<file path="config.mk">
export PLATFORM = asap7
export DESIGN_NAME = mem_port_arbiter
export DESIGN_NICKNAME = d
export VERILOG_FILES = /design/src/rtl/mem_port_arbiter.sv
export SDC_FILE = /design/constraint.sdc
export NUM_CORES = 1
export LEC_CHECK = 0
export BUFFER_PORTS_ARGS = -buffer_cell BUFx2_ASAP7_75t_R
export CAP_MARGIN = 20
export CORE_ASPECT_RATIO = 1.5
export CORE_MARGIN = 3
export CORE_UTILIZATION = 49
export CORNER = BC
export DETAILED_ROUTE_END_ITERATION = 10
export GPL_ROUTABILITY_DRIVEN = 0
export PLACE_DENSITY_LB_ADDON = 0.15
export SYNTH_ARGS = -nofsm -noshare
export SYNTH_HDL_FRONTEND = slang
export SYNTH_SLANG_ARGS = --single-unit
</file>
<file path="constraint.sdc">
# times in ps, capacitances in fF
create_clock -name clk -period 280 [get_ports clk]
set_input_delay 28 -clock clk [delete_from_list [all_inputs] [get_ports clk]]
set_output_delay 28 -clock clk [all_outputs]
set_load 10 [all_outputs]
</file>
<file path="src/rtl/mem_port_arbiter.sv">
// mem_port_arbiter
//
// Round-robin arbiter and sequencer that shares one 128x8 single-port
// synchronous RAM among NUM_REQ requesters. One command is accepted per
// cycle. The winning command is registered onto the RAM port. The
// one-cycle-latency read data is routed back to the requester that issued
// the command, together with a response strobe.
//
// Timing, with acceptance in cycle T:
//   T    req_ready[i] = 1 (combinational grant)
//   T+1  mem_en = 1; mem_wr/mem_addr/mem_wdata carry the winner's command
//   T+2  rsp_valid[i] = 1; rsp_rdata = mem_rdata (writes get an ack that
//        carries the RAM's old data)
//
// Ports:
//   clk           clock, all logic on the rising edge
//   rst           asynchronous, active-high reset
//   req_valid     per-requester command valid
//   req_ready     one-hot grant; a command is accepted on valid & ready
//   req_wr        per-requester write select (1 = write, 0 = read)
//   req_addr      packed addresses; requester i at [i*AW +: AW]
//   req_wdata     packed write data; requester i at [i*DW +: DW]
//   rsp_valid     one-cycle response strobe to the originating requester
//   rsp_rdata     response data on a shared bus, qualified by rsp_valid
//   mem_en        RAM access strobe
//   mem_wr        RAM write enable
//   mem_addr      RAM address
//   mem_wdata     RAM write data
//   mem_rdata     RAM read data, valid one cycle after mem_en
//   conflict_cnt  contention counter
//
// Build option:
//   ARB_PERF_EN   When this macro is defined, conflict_cnt counts the cycles
//                 in which a valid requester is denied while another
//                 requester is granted. The count saturates at 16'hFFFF.
//                 When the macro is undefined, conflict_cnt is tied to zero.

module mem_port_arbiter #(
  parameter int NUM_REQ = 2,
  parameter int AW      = 7,
  parameter int DW      = 8
) (
  input  logic                  clk,
  input  logic                  rst,
  input  logic [NUM_REQ-1:0]    req_valid,
  output logic [NUM_REQ-1:0]    req_ready,
  input  logic [NUM_REQ-1:0]    req_wr,
  input  logic [NUM_REQ*AW-1:0] req_addr,
  input  logic [NUM_REQ*DW-1:0] req_wdata,
  output logic [NUM_REQ-1:0]    rsp_valid,
  output logic [DW-1:0]         rsp_rdata,
  output logic                  mem_en,
  output logic                  mem_wr,
  output logic [AW-1:0]         mem_addr,
  output logic [DW-1:0]         mem_wdata,
  input  logic [DW-1:0]         mem_rdata,
  output logic [15:0]           conflict_cnt
);

  localparam int IW = (NUM_REQ > 1) ? $clog2(NUM_REQ) : 1;

  logic [IW-1:0]      last_q;
  logic [NUM_REQ-1:0] rot_valid;
  int                 grant_off;
  logic               grant_any;
  logic [IW-1:0]      grant_idx;
  logic [NUM_REQ-1:0] grant_vec;

  logic               win_wr;
  logic [AW-1:0]      win_addr;
  logic [DW-1:0]      win_wdata;

  logic               stage1_valid;
  logic [IW-1:0]      stage1_idx;
  logic               stage2_valid;
  logic [IW-1:0]      stage2_idx;
  logic [DW-1:0]      rdata_hold;

  // Round-robin search. rot_valid[j] is the valid bit of requester
  // (last+1+j) mod NUM_REQ, so the lowest set bit is the next winner.
  always_comb begin
    rot_valid = '0;
    for (int j = 0; j < NUM_REQ; j++) begin
      for (int i = 0; i < NUM_REQ; i++) begin
        if (((int'(last_q) + 1 + j) % NUM_REQ) == i) begin
          rot_valid[j] = req_valid[i];
        end
      end
    end

    grant_any = 1'b0;
    grant_off = 0;
    for (int j = 0; j < NUM_REQ; j++) begin
      if (!grant_any && rot_valid[j]) begin
        grant_any = 1'b1;
        grant_off = j;
      end
    end
    grant_idx = IW'((int'(last_q) + 1 + grant_off) % NUM_REQ);

    // No grant may be issued while the block is held in reset.
    if (rst) begin
      grant_any = 1'b0;
    end

    grant_vec = '0;
    for (int i = 0; i < NUM_REQ; i++) begin
      grant_vec[i] = grant_any && (int'(grant_idx) == i);
    end
  end

  assign req_ready = grant_vec;

  always_comb begin
    win_wr    = 1'b0;
    win_addr  = '0;
    win_wdata = '0;
    for (int i = 0; i < NUM_REQ; i++) begin
      if (grant_vec[i]) begin
        win_wr    = req_wr[i];
        win_addr  = req_addr[i*AW +: AW];
        win_wdata = req_wdata[i*DW +: DW];
      end
    end
  end

  // Command stage and response tag pipeline. The RAM register provides the
  // data stage, so the response strobe lines up with stage2.
  always_ff @(posedge clk or posedge rst) begin
    if (rst) begin
      last_q       <= IW'(NUM_REQ - 1);
      mem_en       <= 1'b0;
      mem_wr       <= 1'b0;
      mem_addr     <= '0;
      mem_wdata    <= '0;
      stage1_valid <= 1'b0;
      stage1_idx   <= '0;
      stage2_valid <= 1'b0;
      stage2_idx   <= '0;
      rdata_hold   <= '0;
    end else begin
      mem_en       <= grant_any;
      stage1_valid <= grant_any;
      if (grant_any) begin
        last_q     <= grant_idx;
        mem_wr     <= win_wr;
        mem_addr   <= win_addr;
        mem_wdata  <= win_wdata;
        stage1_idx <= grant_idx;
      end else begin
        mem_wr     <= 1'b0;
      end
      stage2_valid <= stage1_valid;
      stage2_idx   <= stage1_idx;
      if (stage2_valid) begin
        rdata_hold <= mem_rdata;
      end
    end
  end

  always_comb begin
    rsp_valid = '0;
    for (int i = 0; i < NUM_REQ; i++) begin
      rsp_valid[i] = stage2_valid && (int'(stage2_idx) == i);
    end
  end

  // The RAM output register is the data stage. It is passed straight
  // through during the response cycle. Between responses, rdata_hold keeps
  // the last delivered value on the bus.
  assign rsp_rdata = stage2_valid ? mem_rdata : rdata_hold;

`ifdef ARB_PERF_EN
  logic [15:0] conflict_q;
  logic        conflict_now;

  assign conflict_now = grant_any && (|(req_valid & ~grant_vec));

  always_ff @(posedge clk or posedge rst) begin
    if (rst) begin
      conflict_q <= '0;
    end else if (conflict_now && (conflict_q != 16'hFFFF)) begin
      conflict_q <= conflict_q + 16'd1;
    end
  end

  assign conflict_cnt = conflict_q;
`else
  assign conflict_cnt = 16'h0000;
`endif

endmodule

</file>
<file path="asap7_excerpts/config.mk">
# Some lines of asap7/config.mk
# The design's config.mk overrides what is set with ?=.
export DONT_USE_CELLS          = *x1p*_ASAP7* *xp*_ASAP7*
export DONT_USE_CELLS          += SDF* ICG*
export PLACE_DENSITY ?= 0.60
export MIN_ROUTING_LAYER       ?= M2
export MIN_CLK_ROUTING_LAYER   ?= M4
export MAX_ROUTING_LAYER       ?= M7
</file>
<file path="asap7_excerpts/tech.lef">
# Some lines of asap7/lef/asap7_tech_1x_201209.lef
LAYER M2
  TYPE ROUTING ;
  DIRECTION HORIZONTAL ;
  WIDTH 0.018 ;
  PITCH 0.045 0.036 ;
END M2
LAYER M3
  TYPE ROUTING ;
  DIRECTION VERTICAL ;
  PITCH 0.036 ;
  WIDTH 0.018 ;
END M3
LAYER M4
  TYPE ROUTING ;
  DIRECTION HORIZONTAL ;
  PITCH 0.048 ;
  WIDTH 0.024 ;
END M4
LAYER M5
  TYPE ROUTING ;
  DIRECTION VERTICAL ;
  PITCH 0.048 ;
  WIDTH 0.024 ;
END M5
LAYER M6
  TYPE ROUTING ;
  DIRECTION HORIZONTAL ;
  PITCH 0.064 ;
  WIDTH 0.032 ;
END M6
LAYER M7
  TYPE ROUTING ;
  DIRECTION VERTICAL ;
  PITCH 0.064 ;
  WIDTH 0.032 ;
  TYPE ROUTING ;
  DIRECTION VERTICAL ;
END M7
# Some lines of asap7/lef/asap7sc7p5t_28_R_1x_220121a.lef
SITE asap7sc7p5t
  CLASS CORE ;
  SIZE 0.054 BY 0.270 ;
END asap7sc7p5t
</file>
<file path="asap7_excerpts/setRC.tcl">
# Some lines of asap7/setRC.tcl
# kohm/um and fF/um, for estimates until the routed wires are extracted.
set_layer_rc -layer M2 -resistance 4.62311E-02 -capacitance 1.84542E-01
set_layer_rc -layer M3 -resistance 3.63251E-02 -capacitance 1.53955E-01
set_layer_rc -layer M4 -resistance 2.03083E-02 -capacitance 1.89434E-01
set_layer_rc -layer M5 -resistance 1.93005E-02 -capacitance 1.71593E-01
set_layer_rc -layer M6 -resistance 1.18619E-02 -capacitance 1.76146E-01
set_layer_rc -layer M7 -resistance 1.25311E-02 -capacitance 1.47030E-01
set_wire_rc -signal -resistance 3.23151E-02 -capacitance 1.73323E-01
set_wire_rc -clock -resistance 5.13971E-02 -capacitance 1.44549E-01
</file>
<file path="asap7_excerpts/cells.lib">
/* Excerpt of the cell library that the flow read, with its values unchanged. It holds, for a
   selection of cell families, the type with the most total area after synthesis of run 1. It also
   covers part of the worst setup path after layout of run 1. Delay tables are given for some arcs
   of that path. Where several tables fit an arc's edges, the slowest sets its delay; tables that
   set no delay on this path are left out. Units and nominal conditions, the same in each file, are
   given once. Everything else is left out. */
/* asap7/lib/NLDM/asap7sc7p5t_INVBUF_RVT_FF_nldm_220122.lib.gz */
library (asap7sc7p5t_INVBUF_RVT_FF_nldm_211120) {
  delay_model : table_lookup;
  capacitive_load_unit (1,ff);
  leakage_power_unit : "1pW";
  time_unit : "1ps";
  voltage_unit : "1V";
  input_threshold_pct_fall : 50;
  input_threshold_pct_rise : 50;
  nom_temperature : 0;
  nom_voltage : 0.77;
  output_threshold_pct_fall : 50;
  output_threshold_pct_rise : 50;
  slew_lower_threshold_pct_fall : 10;
  slew_lower_threshold_pct_rise : 10;
  slew_upper_threshold_pct_fall : 90;
  slew_upper_threshold_pct_rise : 90;
  operating_conditions (PVT_0P77V_0C) {
    process : 1;
    temperature : 0;
    voltage : 0.77;
  }
  cell (BUFx2_ASAP7_75t_R) {
    area : 0.0729;
    leakage_power () {
      value : 86.9786;
    }
    pin (Y) {
      direction : output;
      function : "A";
    }
    pin (A) {
      direction : input;
      capacitance : 0.577042;
      rise_capacitance : 0.577042;
      fall_capacitance : 0.576706;
    }
  }
}
/* asap7/lib/NLDM/asap7sc7p5t_OA_RVT_FF_nldm_211120.lib.gz */
library (asap7sc7p5t_OA_RVT_FF_nldm_211120) {
  lu_table_template (delay_template_7x7_x1) {
    variable_1 : input_net_transition;
    variable_2 : total_output_net_capacitance;
  }
  cell (OA21x2_ASAP7_75t_R) {
    area : 0.10206;
    leakage_power () {
      value : 118.393;
    }
    pin (Y) {
      direction : output;
      function : "(A1 * B) + (A2 * B)";
    }
    pin (A1) {
      direction : input;
      capacitance : 0.618357;
      rise_capacitance : 0.61012;
      fall_capacitance : 0.618357;
    }
    pin (A2) {
      direction : input;
      capacitance : 0.64849;
      rise_capacitance : 0.64849;
      fall_capacitance : 0.648421;
    }
    pin (B) {
      direction : input;
      capacitance : 0.636321;
      rise_capacitance : 0.636321;
      fall_capacitance : 0.629252;
    }
  }
  cell (OAI21x1_ASAP7_75t_R) {
    area : 0.11664;
    pin (Y) {
      direction : output;
      function : "(!A1 * !A2) + (!B)";
      timing () {
        related_pin : "B";
        timing_sense : negative_unate;
        timing_type : combinational;
        when : "(!A1 * A2)";
        cell_fall (delay_template_7x7_x1) {
          index_1 ("5, 10, 20, 40, 80, 160, 320");
          index_2 ("0.72, 1.44, 2.88, 5.76, 11.52, 23.04, 46.08");
          values ( \
            "6.41503, 7.94793, 10.8912, 16.7177, 28.2227, 51.147, 97.0031", \
            "7.78411, 9.36725, 12.2977, 18.1639, 29.6751, 52.5956, 98.4508", \
            "9.66994, 11.7389, 15.2334, 21.1872, 32.652, 55.5896, 101.466", \
            "12.1052, 14.8063, 19.3571, 26.8192, 38.8282, 61.7045, 107.501", \
            "15.1958, 18.5703, 24.6103, 34.2527, 49.8587, 74.4561, 119.809", \
            "19.0765, 23.6156, 31.3625, 44.044, 64.2325, 95.8091, 145.462", \
            "23.9002, 29.6323, 39.6863, 56.1053, 82.5741, 124.173, 187.561" \
          );
        }
      }
    }
    pin (A1) {
      direction : input;
      capacitance : 1.23921;
      rise_capacitance : 1.23921;
      fall_capacitance : 1.22492;
    }
    pin (A2) {
      direction : input;
      capacitance : 1.07892;
      rise_capacitance : 1.07761;
      fall_capacitance : 1.07892;
    }
    pin (B) {
      direction : input;
      capacitance : 1.37889;
      rise_capacitance : 1.37827;
      fall_capacitance : 1.37889;
    }
  }
}
/* asap7/lib/NLDM/asap7sc7p5t_SEQ_RVT_FF_nldm_220123.lib */
library (asap7sc7p5t_SEQ_RVT_FF_nldm_220123) {
  lu_table_template (delay_template_7x7) {
    variable_1 : input_net_transition;
    variable_2 : total_output_net_capacitance;
  }
  cell (DFFASRHQNx1_ASAP7_75t_R) {
    area : 0.37908;
    leakage_power () {
      value : 190.671;
    }
    pin (QN) {
      direction : output;
      function : "IQN";
      timing () {
        related_pin : "CLK";
        timing_sense : non_unate;
        timing_type : rising_edge;
        cell_rise (delay_template_7x7) {
          index_1 ("5, 10, 20, 40, 80, 160, 320");
          index_2 ("0.72, 1.44, 2.88, 5.76, 11.52, 23.04, 46.08");
          values ( \
            "36.9439, 40.4758, 46.3054, 55.9834, 72.4464, 103.23, 163.707", \
            "38.459, 42.001, 47.8334, 57.5094, 74.0094, 104.727, 165.441", \
            "41.1668, 44.7092, 50.5411, 60.2201, 76.7139, 107.432, 168.159", \
            "45.1073, 48.6359, 54.4694, 64.1477, 80.6348, 111.372, 172.001", \
            "50.24, 53.786, 59.6159, 69.2883, 85.7843, 116.456, 177.253", \
            "56.9003, 60.432, 66.263, 75.9417, 92.3965, 123.158, 183.723", \
            "64.9872, 68.507, 74.3301, 83.9773, 100.474, 131.281, 191.669" \
          );
        }
      }
    }
    pin (CLK) {
      direction : input;
      capacitance : 0.503152;
      rise_capacitance : 0.503152;
      fall_capacitance : 0.502958;
    }
    pin (D) {
      direction : input;
      capacitance : 0.623429;
      rise_capacitance : 0.623429;
      fall_capacitance : 0.620511;
    }
    pin (RESETN) {
      direction : input;
      capacitance : 0.802909;
      rise_capacitance : 0.802909;
      fall_capacitance : 0.800303;
    }
    pin (SETN) {
      direction : input;
      capacitance : 1.16446;
      rise_capacitance : 1.16211;
      fall_capacitance : 1.16446;
    }
    ff (IQN,IQNN) {
      clear : "!SETN";
      clocked_on : "CLK";
      next_state : "!D";
      preset : "!RESETN";
    }
  }
}
</file>
# == Cells and area after synthesis of run 1, for the excerpt's cell types ==
# synth_cells_by_type
cell_type,count,area_um2
DFFASRHQNx1,29,10.993
OA21x2,16,1.633
BUFx2,17,1.239
OAI21x1,7,0.816
types not in the excerpt (16),63,5.861
all cells,132,20.543

# == Cell delays on the worst setup path of the routed design of run 1 ==
# With extracted wires. A load is pins plus wire; the timer also models wire resistance, so a delay can differ from the table's value at that load.
# layout_launch
path_type,flip-flop to output port
launch_clk_at_ps,35.5
# layout_arcs
cell_type,pins,edges,input_wire_delay_ps,input_slew_ps,load_cap_fF,arc_delay_ps
DFFASRHQNx1,CLK to QN,rise to rise,0.0,19.4,3.67,52.9
INVx1,A to Y,rise to fall,0.1,32.7,17.27,50.3
NAND2x1,A to Y,fall to rise,3.0,94.6,1.74,30.0
OAI21x1,B to Y,rise to fall,0.3,32.3,1.32,13.2
BUFx2,A to Y,fall to fall,0.1,22.2,10.38,29.1
# layout_path_end
t_arrival_ps,216.3
required_time_ps,252.0
slack_ps,35.7

==> implementation parameters, run 1 <==
Parameter                              Value

Run status
  Result of the run ... completed

Final layout
  Area occupied by multi-input gates ... 6.25 um^2
  Antenna Diode Count ... 0
  Post-layout nets ... around 280
  Layout Cell Area excl Fill ... roughly 28 um^2
  Layout cell share with drive strength beyond 1 ... between 40% and 50%
  Flip-flop and latch area ... 11.0 um^2
  Area added between synthesis and finish ... 37.0%
  Count of fill cells added during filler insertion ... 230

STA
  Hold Violations, Final ... 0
  Final number of max-transition violations ... 0
  Setup TNS ... 0 ps
  Max Freq ... 4.09 GHz
  Part of the cycle the worst path needs ... 87.2%
  Final clock skew ... 2.14 ps
  Worst-Margin Slew ... 113 ps
  Setup repair after global routing missed its margin ... false
  Post-layout minimum cycle time ... roughly 240 ps
  Final setup violation count ... 0
  Slew headroom ... 64.6%

CTS
  Post-CTS Hold Fix Bufs ... 0
  Quantity of gates resized following cts ... 0
  Root Buffer Master ... BUFx2_ASAP7_75t_R
  H-tree level count ... 2
  Clock tree from TritonCTS ... done
  Latest clock arrival within the worst-skew pair ... 36 ps
  CTS clock-pin slew for the worst setup and hold paths ... 19 ps
  Number of buffers created by CTS ... 5
  Number of buffers between clock root and the deepest sink ... 2
  Sinks on Clock Net ... 29
  Post-CTS Setup Bufs ... 0

Global routing
  Wire length of the first global-routing pass ... between 900 and 1000 um
  Largest net degree at the start of global routing ... 32
  Global routing usage summed across all routing layers ... 4.80%
  Total overflow reported by the global router ... 0
  Via count of the first global-routing pass ... roughly 1700

Detailed routing
  Total routed wire length on the M2 layer ... 136 um
  Average detailed-routed wire length per instance ... 2.18 um
  Via count ... between 1500 and 2000
  Drt initial violations ... 80
  DRC errors left ... 0
  Routed vias/inst ... 5.54
  Routed wl M4 ... just over 100 um
  DR WL M3 ... 295 um
  Total detailed-routing wirelength ... roughly 630 um
  Antenna violation net count after detailed routing ... 0
  DR pass1 iterations ... 4

Critical path
  Data required time at the worst endpoint ... 252 ps
  Worst endpoint data arrival time ... 216 ps
  Top fanout value on the critical path ... 15
  CP startpoint kind ... register
  Start-to-end type of the worst setup path ... register to primary output
  Cell-by-cell trace of the critical path ... INVx1 -> NAND2x1 -> OAI21x1 -> BUFx2
  Crit. End Element ... primary output
  Crit path largest cell delay ... 53 ps
  Largest delay contributor family on the critical path ... buffers and inverters
  Buffers and inverters on the worst path ... 2
  Crit path max-delay cell type ... DFFASRHQNx1_ASAP7_75t_R

Run
  Number of max-cap violations ... 0

Logic synthesis
  Largest cells by area after synthesis ... DFFASRHQNx1_ASAP7_75t_R, OA21x2_ASAP7_75t_R, BUFx2_ASAP7_75t_R, AO221x1_ASAP7_75t_R, AO221x2_ASAP7_75t_R
  Mapped cell area ... 20.5 um^2
  Post-synthesis instance total ... 132
  Commonest cells in the synthesized netlist ... DFFASRHQNx1_ASAP7_75t_R, INVx1_ASAP7_75t_R, BUFx2_ASAP7_75t_R
  Mean instance size in the synthesized netlist ... around 0.16 um^2
  Share of the yosys chip area belonging to registers ... about 54%
  Synth top area share ... 53.5%
  Most repeated cell in the gate-level netlist after synthesis ... DFFASRHQNx1_ASAP7_75t_R
  Flip-flop cell with the highest count after synthesis ... DFFASRHQNx1_ASAP7_75t_R
  Flip-flop and latch count after synthesis ... 29
  Largest area contributor in the netlist ... DFFASRHQNx1_ASAP7_75t_R
  Number of distinct library cells after synthesis ... 20
  Fraction of synthesis flops using an asynchronous set or reset pin ... 100%
  Number of warning messages in the yosys log ... 1

Place
  Detail Placement HPWL ... 548 um
  Placed cell area ... 27.2 um^2
  Total of buffers placed on input and output ports ... 72

Floorplanning
  Top-level I/O count ... 89
  Area enclosed by the die boundary ... 157 um^2
  Die boundary height ... 13.9 um
  Core ar. ... 39.6 um^2
  Die outline width ... 11.3 um
  # rows ... 28
  Initial Util ... between 50% and 60%

Power
  Largest vdd supply drop ... 5.75 mV
  Sequential Power Share ... about a third
  Standby leakage power ... 10.9 nW
  Clock power frac ... 28.3%
  Int Power ... 0.280 mW
  Comb pwr share ... about two fifths
  PD cells ... 16600 nW/um^2
  Net switching power figure ... 0.187 mW
  Switching part of the total ... 40.0%

Hold path
  Hold Path Class ... input pin to async pin
==> routing by layer <==
metal | share of wire (%) | track usage (%) | vias up
M1 | - | - | 576
M2 | 22 | 5.71 | 813
M3 | 47 | 9.79 | 140
M4 | 16 | 4.33 | 66
M5 | 15 | 3.94 | 0
M6 | 0 | 0 | 0
M7 | 0 | 0 | -
==> power groups by stage <==
stage	clock network, mW	registers [mW]	logic (mW)
after floorplan	0	0.160	0.147
after global placement	0	0.161	0.177
after detailed placement	0	0.161	0.179
after CTS	0.133	0.157	0.179
after global routing	0.138	0.158	0.185
final	0.132	0.157	0.178
==> cells by family (layout without fill, tap and decap cells) <==
group / Yosys count / after routing / synth area share [%]
flip-flops: 29 / 29 / 53.5
other: 2 / 45 / 0.426
AO/OA/AOI/OAI: 44 / 44 / 26.2
buffers and inverters: 47 / 104 / 15.6
AND/OR/NAND/NOR: 10 / 10 / 4.26
==> registers in the layout (all words and copies together), names as in the netlist <==
signal	cells
stage1_idx	1
mem_wdata	8
rdata_hold	8
mem_addr	7
stage1_valid	1
stage2_valid	1
stage2_idx	1
last_q	1
mem_wr	1
==> cells in the final DEF, fill, tap and decap left out <==
master	n
NOR2x1_ASAP7_75t_R	1
TIELOx1_ASAP7_75t_R	16
AO22x1_ASAP7_75t_R	1
OAI21x1_ASAP7_75t_R	7
AO221x2_ASAP7_75t_R	7
BUFx8_ASAP7_75t_R	2
BUFx12_ASAP7_75t_R	1
AO21x1_ASAP7_75t_R	2
INVx1_ASAP7_75t_R	23
BUFx2_ASAP7_75t_R	77
AO221x1_ASAP7_75t_R	8
OA21x2_ASAP7_75t_R	16
AND2x2_ASAP7_75t_R	1
AO21x2_ASAP7_75t_R	1
INVx4_ASAP7_75t_R	1
OA211x2_ASAP7_75t_R	2
NAND2x1_ASAP7_75t_R	8
TIEHIx1_ASAP7_75t_R	29
DFFASRHQNx1_ASAP7_75t_R	29
==> cell type report <==
cell class                 count  area share (%)
clock buffer                   8            3.37
inverter                      24            3.89
multi-input combinational     54            22.2
sequential                    29            39.1
tap                           56            5.80
tie                           45            6.99
timing repair buffer          72            18.7
==> stage by stage <==
stage          cells  utilization (%)  hold slack, ps  power [mW]  worst slack [ps]
2_1_floorplan    175                -            24.9       0.306              99.7
3_3_place_gp     280             68.7            33.3       0.338              80.7
3_5_place_dp     280             68.7            33.6       0.340              76.0
4_1_cts          288             71.1            1.20       0.470              33.5
5_1_grt          288             71.1           0.313       0.481              24.0
6_report         288             71.1           0.513       0.467              35.7
==> worst paths after layout <==
path | startpoint | endpoint | slack [ps] | cells after the start
min in group clk | mem_rdata[5] | rdata_hold[5] | 2 | 3
min | rst | mem_wdata[6] | 0.5 | 2
max in group asynchronous | rst | last_q | 247 | 2
min reg2reg | stage1_idx | stage2_idx | 31 | 1
max | stage2_valid | rsp_rdata[4] | 36 | 4
max reg2reg | stage2_valid | rdata_hold[4] | 124 | 3
No activity file was read; power rests on OpenSTA's default activity.
==> run 2, diff against run 1 <==
--- a/config.mk
+++ b/config.mk
@@ -9,7 +9,7 @@
 export CAP_MARGIN = 20
 export CORE_ASPECT_RATIO = 1.5
 export CORE_MARGIN = 3
-export CORE_UTILIZATION = 49
+export CORE_UTILIZATION = 45
 export CORNER = BC
 export DETAILED_ROUTE_END_ITERATION = 10
 export GPL_ROUTABILITY_DRIVEN = 0
==> implementation parameters, run 2 (synthesis results as in run 1) <==
Parameter                              Value

Run status
  Result of the run ... completed (unchanged)

Detailed routing
  DRC errors left ... 0 (unchanged)
  Total detailed-routing wirelength ... 602 um (was 629 um)
  Antenna violation net count after detailed routing ... 0 (unchanged)
  Total routed wire length on the M2 layer ... 156 um (was 136 um)
  DR WL M3 ... 250 um (was 295 um)
  DR pass1 iterations ... 4 (unchanged)
  Average detailed-routed wire length per instance ... 2.03 um (was 2.18 um)
  Drt initial violations ... 85 (was 80)
  Via count ... 1597 (was 1595)
  Routed wl M4 ... 94 um (was 103 um)
  Routed vias/inst ... 5.38 (was 5.54)

STA
  Setup repair after global routing missed its margin ... false (unchanged)
  Setup TNS ... 0 ps (unchanged)
  Final clock skew ... 2.73 ps (was 2.14 ps)
  Hold Violations, Final ... 0 (unchanged)
  Hold WS ... 0.698 ps (was 0.513 ps)
  Post-layout minimum cycle time ... 245 ps (was 244 ps)
  Final number of max-transition violations ... 0 (unchanged)
  Part of the cycle the worst path needs ... 87.4% (was 87.2%)
  Final setup violation count ... 0 (unchanged)
  Worst-Margin Slew ... 114 ps (was 113 ps)
  Slew headroom ... 64.5% (was 64.6%)
  Max Freq ... 4.09 GHz (about the same)

Final layout
  Most common library cell in the layout ignoring fill and taps ... BUFx2_ASAP7_75t_R (unchanged)
  Top library cells by usage in the layout, fill and taps aside ... BUFx2_ASAP7_75t_R, DFFASRHQNx1_ASAP7_75t_R, TIEHIx1_ASAP7_75t_R, INVx1_ASAP7_75t_R (unchanged)
  Count of fill cells added during filler insertion ... 238 (was 230)
  Leading registers by flop count ... mem_wdata (8), rdata_hold (8), mem_addr (7) (unchanged)
  Layout cell share with drive strength beyond 1 ... 48.1% (was 46.6%)
  Area added between synthesis and finish ... 39.6% (was 37.0%)
  Post-layout nets ... 282 (was 275)
  Antenna Diode Count ... 0 (unchanged)

Power
  Largest vdd supply drop ... 8.60 mV (was 5.75 mV)
  Int Power ... 0.276 mW (was 0.280 mW)
  Net switching power figure ... 0.192 mW (was 0.187 mW)
  Clock power frac ... 28.1% (was 28.3%)
  Switching part of the total ... 41.0% (was 40.0%)
  Sequential Power Share ... 33.5% (was 33.6%)
  PD cells ... 16300 nW/um^2 (was 16600 nW/um^2)
  Comb pwr share ... 38.4% (was 38.1%)
  Standby leakage power ... 11.2 nW (was 10.9 nW)

Critical path
  Worst flop-to-flop path startpoint ... last_q (was stage2_valid)
  CP startpoint kind ... register (unchanged)
  Depth of the worst register-to-register path ... 4 (was 3)
  Crit path max-delay cell type ... DFFASRHQNx1_ASAP7_75t_R (unchanged)
  Capturing instance or port of the critical path ... rsp_rdata[0] (was rsp_rdata[4])
  Cell-by-cell trace of the critical path ... INVx1 -> NAND2x1 -> OAI21x1 -> BUFx2 (unchanged)
  Top fanout value on the critical path ... 15 (unchanged)
  Data required time at the worst endpoint ... 252 ps (about the same)
  FF-to-FF setup slack ... 125 ps (was 124 ps)
  Critical path launch point ... stage2_valid (unchanged)
  Worst endpoint data arrival time ... 217 ps (was 216 ps)
  Crit. End Element ... primary output (unchanged)
  Start-to-end type of the worst setup path ... register to primary output (unchanged)
  Worst reg2reg endpoint ... mem_addr[1] (was rdata_hold[4])
  Crit path largest cell delay ... 53 ps (about the same)

CTS
  Clock tree from TritonCTS ... done (unchanged)
  H-tree level count ... 2 (unchanged)
  Number of buffers created by CTS ... 5 (unchanged)
  Latest clock arrival within the worst-skew pair ... 37 ps (was 36 ps)
  Root Buffer Master ... BUFx2_ASAP7_75t_R (unchanged)
  Sinks on Clock Net ... 29 (unchanged)
  Post-CTS Hold Fix Bufs ... 1 (was 0)
  Number of buffers between clock root and the deepest sink ... 2 (unchanged)
  Post-CTS Setup Bufs ... 0 (unchanged)
  CTS clock-pin slew for the worst setup and hold paths ... 22 ps (was 19 ps)
  Quantity of gates resized following cts ... 0 (unchanged)

Floorplanning
  Die outline width ... 11.5 um (was 11.3 um)
  Top-level I/O count ... 89 (unchanged)
  Area enclosed by the die boundary ... 164 um^2 (was 157 um^2)
  # rows ... 29 (was 28)
  Initial Util ... 48.1% (was 51.9%)
  Core ar. ... 42.7 um^2 (was 39.6 um^2)
  Die boundary height ... 14.3 um (was 13.9 um)

Hold path
  Hold path cells ... 3
  Hold Path Class ... input pin to register (was input pin to async pin)

Global routing
  Global routing usage summed across all routing layers ... 4.38% (was 4.80%)
  Wire length of the first global-routing pass ... 888 um (was 914 um)
  Total overflow reported by the global router ... 0 (unchanged)
  Largest net degree at the start of global routing ... 32 (unchanged)
  Via count of the first global-routing pass ... 1514 (was 1699)

Place
  Total of buffers placed on input and output ports ... 72 (unchanged)
  Detail Placement HPWL ... 517 um (was 548 um)

Run
  Number of max-cap violations ... 0 (unchanged)
-- run 2: changes by cell type in the layout (fill, tap and decap cells not counted), sizes merged --
cell	previous run	this run
INV	24	25
BUF	80	86
-- run 2: how the worst min path moves through the flow --
stage,start,endpoint
2_1_floorplan,rst,mem_addr[0]
3_3_place_gp,stage1_valid,stage2_valid
3_5_place_dp,stage1_valid,stage2_valid
4_1_cts,mem_rdata[2],rdata_hold[2]
5_1_grt,mem_rdata[0],rdata_hold[0]
6_report,mem_rdata[4],rdata_hold[4]
-- run 2: area by class of cell --
cell class	instances	area (um^2)	share of cell area, %
multi-input combinational	54	6.25	21.8
tie	45	1.97	6.86
tap	58	1.69	5.90
timing repair buffer	79	5.76	20.1
clock buffer	7	0.831	2.90
sequential	29	11.0	38.3
clock inverter	1	0.0875	0.305
inverter	24	1.09	3.81
-- run 2: per-stage QoR --
stage               setup slack [ps]  instances  area [um^2]  utilization (%)  power, mW
floorplan                       99.7        175         22.4                -      0.306
global placement                79.4        282         27.3             63.8      0.339
detailed placement              77.4        282         27.3             63.8      0.339
CTS                             33.9        291         28.2             66.1      0.469
global route                    25.8        297         28.7             67.2      0.483
finish                          35.4        297         28.7             67.2      0.468
-- run 2: routing by layer --
metal | vias to the layer above | part of all wire [%] | global-route usage, %
M7 | - | 0 | 0
M3 | 128 | 42 | 7.38
M6 | 0 | 0 | 0
M4 | 68 | 16 | 4.25
M1 | 590 | - | -
M2 | 811 | 26 | 6.31
M5 | 0 | 17 | 4.16
-- run 2: power by group through the flow --
stage               combinational, mW  sequential [mW]  clock (mW)
detailed placement              0.179            0.161           0
global placement                0.178            0.160           0
global route                    0.187            0.158       0.138
CTS                             0.179            0.157       0.133
finish                          0.180            0.157       0.132
floorplan                       0.147            0.160           0
-- run 2: worst max-delay path: cells and delay by family, from the launching register on --
kind | cells | cell delay [ps]
flops | 1 | 53
simple gates | 1 | 29
buf+inv | 2 | 80
compound gates | 1 | 14
==> run 3, diff against run 2 <==
--- a/config.mk
+++ b/config.mk
@@ -7,13 +7,15 @@
 export LEC_CHECK = 0
 export BUFFER_PORTS_ARGS = -buffer_cell BUFx2_ASAP7_75t_R
 export CAP_MARGIN = 20
-export CORE_ASPECT_RATIO = 1.5
+export CORE_ASPECT_RATIO = 0.75
 export CORE_MARGIN = 3
 export CORE_UTILIZATION = 45
 export CORNER = BC
 export DETAILED_ROUTE_END_ITERATION = 10
 export GPL_ROUTABILITY_DRIVEN = 0
 export PLACE_DENSITY_LB_ADDON = 0.15
+export RECOVER_POWER = 50
+export SLEW_MARGIN = 5
 export SYNTH_ARGS = -nofsm -noshare
 export SYNTH_HDL_FRONTEND = slang
 export SYNTH_SLANG_ARGS = --single-unit
==> implementation parameters, run 3 (synthesis results as in run 1) <==
Parameter                              Value

Detailed routing
  DRC errors left ... 0 (unchanged)
  Total detailed-routing wirelength ... 639 um (was 602 um)
  Via count ... 1637 (was 1597)
  Antenna violation net count after detailed routing ... 0 (unchanged)
  DR WL M3 ... 245 um (was 250 um)
  DR pass1 iterations ... 4 (unchanged)
  Routed vias/inst ... 5.89 (was 5.38)
  Drt initial violations ... 93 (was 85)
  Routed wl M4 ... 148 um (was 94 um)
  Total routed wire length on the M2 layer ... 165 um (was 156 um)
  Average detailed-routed wire length per instance ... 2.30 um (was 2.03 um)

Final layout
  Most common library cell in the layout ignoring fill and taps ... BUFx2_ASAP7_75t_R (unchanged)
  Share of the core filled with cells ... 66.8% (was 67.2%)
  Antenna Diode Count ... 0 (unchanged)
  Area added between synthesis and finish ... 36.6% (was 39.6%)
  Top library cells by usage in the layout, fill and taps aside ... BUFx2_ASAP7_75t_R, DFFASRHQNx1_ASAP7_75t_R, TIEHIx1_ASAP7_75t_R, INVx1_ASAP7_75t_R (unchanged)
  Layout Cell Area excl Fill ... 28.1 um^2 (was 28.7 um^2)
  Leading registers by flop count ... mem_wdata (8), rdata_hold (8), mem_addr (7) (unchanged)
  Post-layout nets ... 281 (was 282)
  Count of fill cells added during filler insertion ... 236 (was 238)
  Layout cell share with drive strength beyond 1 ... 47.5% (was 48.1%)

CTS
  Post-CTS Setup Bufs ... 0 (unchanged)
  Latest clock arrival within the worst-skew pair ... 36 ps (was 37 ps)
  Post-CTS Hold Fix Bufs ... 4 (was 1)
  Root Buffer Master ... BUFx2_ASAP7_75t_R (unchanged)
  Number of buffers between clock root and the deepest sink ... 2 (unchanged)
  Quantity of gates resized following cts ... 0 (unchanged)
  Number of buffers created by CTS ... 5 (unchanged)
  Sinks on Clock Net ... 29 (unchanged)
  H-tree level count ... 2 (unchanged)
  CTS clock-pin slew for the worst setup and hold paths ... 21 ps (was 22 ps)
  Clock tree from TritonCTS ... done (unchanged)

Floorplanning
  Die boundary height ... 11.9 um (was 14.3 um)
  Initial Util ... 48.9% (was 48.1%)
  Core ar. ... 42.0 um^2 (was 42.7 um^2)
  Die outline width ... 13.8 um (was 11.5 um)
  Area enclosed by the die boundary ... 164 um^2 (about the same)
  Top-level I/O count ... 89 (unchanged)
  # rows ... 20 (was 29)

Critical path
  Data required time at the worst endpoint ... 252 ps (about the same)
  CP startpoint kind ... register (unchanged)
  Worst endpoint data arrival time ... 217 ps (about the same)
  Top fanout value on the critical path ... 15 (unchanged)
  Crit. End Element ... primary output (unchanged)
  Start-to-end type of the worst setup path ... register to primary output (unchanged)

STA
  Final setup violation count ... 0 (unchanged)
  Setup TNS ... 0 ps (unchanged)
  Worst-Margin Slew ... 113 ps (was 114 ps)
  Setup repair after global routing missed its margin ... false (unchanged)
  Final number of max-transition violations ... 0 (unchanged)
  Max Freq ... 4.08 GHz (was 4.09 GHz)
  Slew headroom ... 64.7% (was 64.5%)
  Hold WS ... -2.13 ps (was 0.698 ps)
  Part of the cycle the worst path needs ... 87.5% (was 87.4%)
  Post-layout minimum cycle time ... 245 ps (about the same)
  Hold Violations, Final ... 2 (was 0)
  Final clock skew ... 2.05 ps (was 2.73 ps)

Place
  Total of buffers placed on input and output ports ... 72 (unchanged)
  Placed cell area ... 26.7 um^2 (was 27.3 um^2)
  Detail Placement HPWL ... 532 um (was 517 um)

Power
  PD cells ... 16700 nW/um^2 (was 16300 nW/um^2)
  Standby leakage power ... 11.1 nW (was 11.2 nW)
  Final Total Pwr ... 0.469 mW (was 0.468 mW)
  Largest vdd supply drop ... 4.58 mV (was 8.60 mV)

Global routing
  Wire length of the first global-routing pass ... 930 um (was 888 um)
  Global routing usage summed across all routing layers ... 4.67% (was 4.38%)
  Largest net degree at the start of global routing ... 32 (unchanged)
  Total overflow reported by the global router ... 0 (unchanged)
  Via count of the first global-routing pass ... 1662 (was 1514)

Run status
  Violations in the final reports ... negative hold slack
  Result of the run ... complete, but fails checks (was completed)

Run
  Number of max-cap violations ... 0 (unchanged)

Hold path
  Hold Path Class ... input pin to async pin (was input pin to register)
[run 3: layout make-up]
cell class	instances	area, um^2	area share [%]
multi-input combinational	54	6.24	22.2
inverter	24	1.09	3.90
sequential	29	11.0	39.2
tie	45	1.97	7.01
timing repair buffer	78	5.69	20.3
clock inverter	1	0.0875	0.312
tap	40	1.17	4.16
clock buffer	7	0.831	2.96
[run 3: through the flow]
step           setup slack, ps  cells
2_1_floorplan             99.7    175
3_3_place_gp              81.3    264
3_5_place_dp              76.7    264
4_1_cts                   33.3    276
5_1_grt                   25.2    278
6_report                  35.0    278
[run 3: power by group]
group / leakage, nW / total, mW / internal (mW) / switching (mW)
sequential: 3.38 / 0.157 / 0.149 / 0.00791
clock: 0.739 / 0.132 / 0.0742 / 0.0580
combinational: 7.01 / 0.180 / 0.0527 / 0.128
[run 3: path summary, 6_finish.rpt]
| check | start | cells past startpoint | slack (ps) | to |
|---|---|---|---|---|
| min in group clk | mem_rdata[7] | 3 | 2 | rdata_hold[7] |
| hold / removal | rst | 2 | -2 | mem_addr[4] |
| hold reg to reg | stage1_valid | 1 | 33 | stage2_valid |
| setup / recovery | stage2_valid | 4 | 35 | rsp_rdata[7] |
| max in group asynchronous | rst | 2 | 250 | last_q |
| setup reg to reg | stage2_valid | 3 | 125 | rdata_hold[7] |
[run 3: layer usage]
| layer | up-vias | global-route usage (%) | part of all wire (%) |
|---|---|---|---|
| M6 | 0 | 0 | 0 |
| M2 | 854 | 6.84 | 26 |
| M4 | 52 | 5.74 | 23 |
| M5 | 0 | 3.51 | 12 |
| M3 | 143 | 7.63 | 38 |
| M1 | 588 | - | - |
| M7 | - | 0 | 0 |
[run 3: worst max-delay path, stage by stage, from the launching register on]
cell and delay [ps]:
DFFASRHQNx1_ASAP7_75t_R 53, INVx1_ASAP7_75t_R 50, NAND2x1_ASAP7_75t_R 29, OAI21x1_ASAP7_75t_R 14, BUFx2_ASAP7_75t_R 30
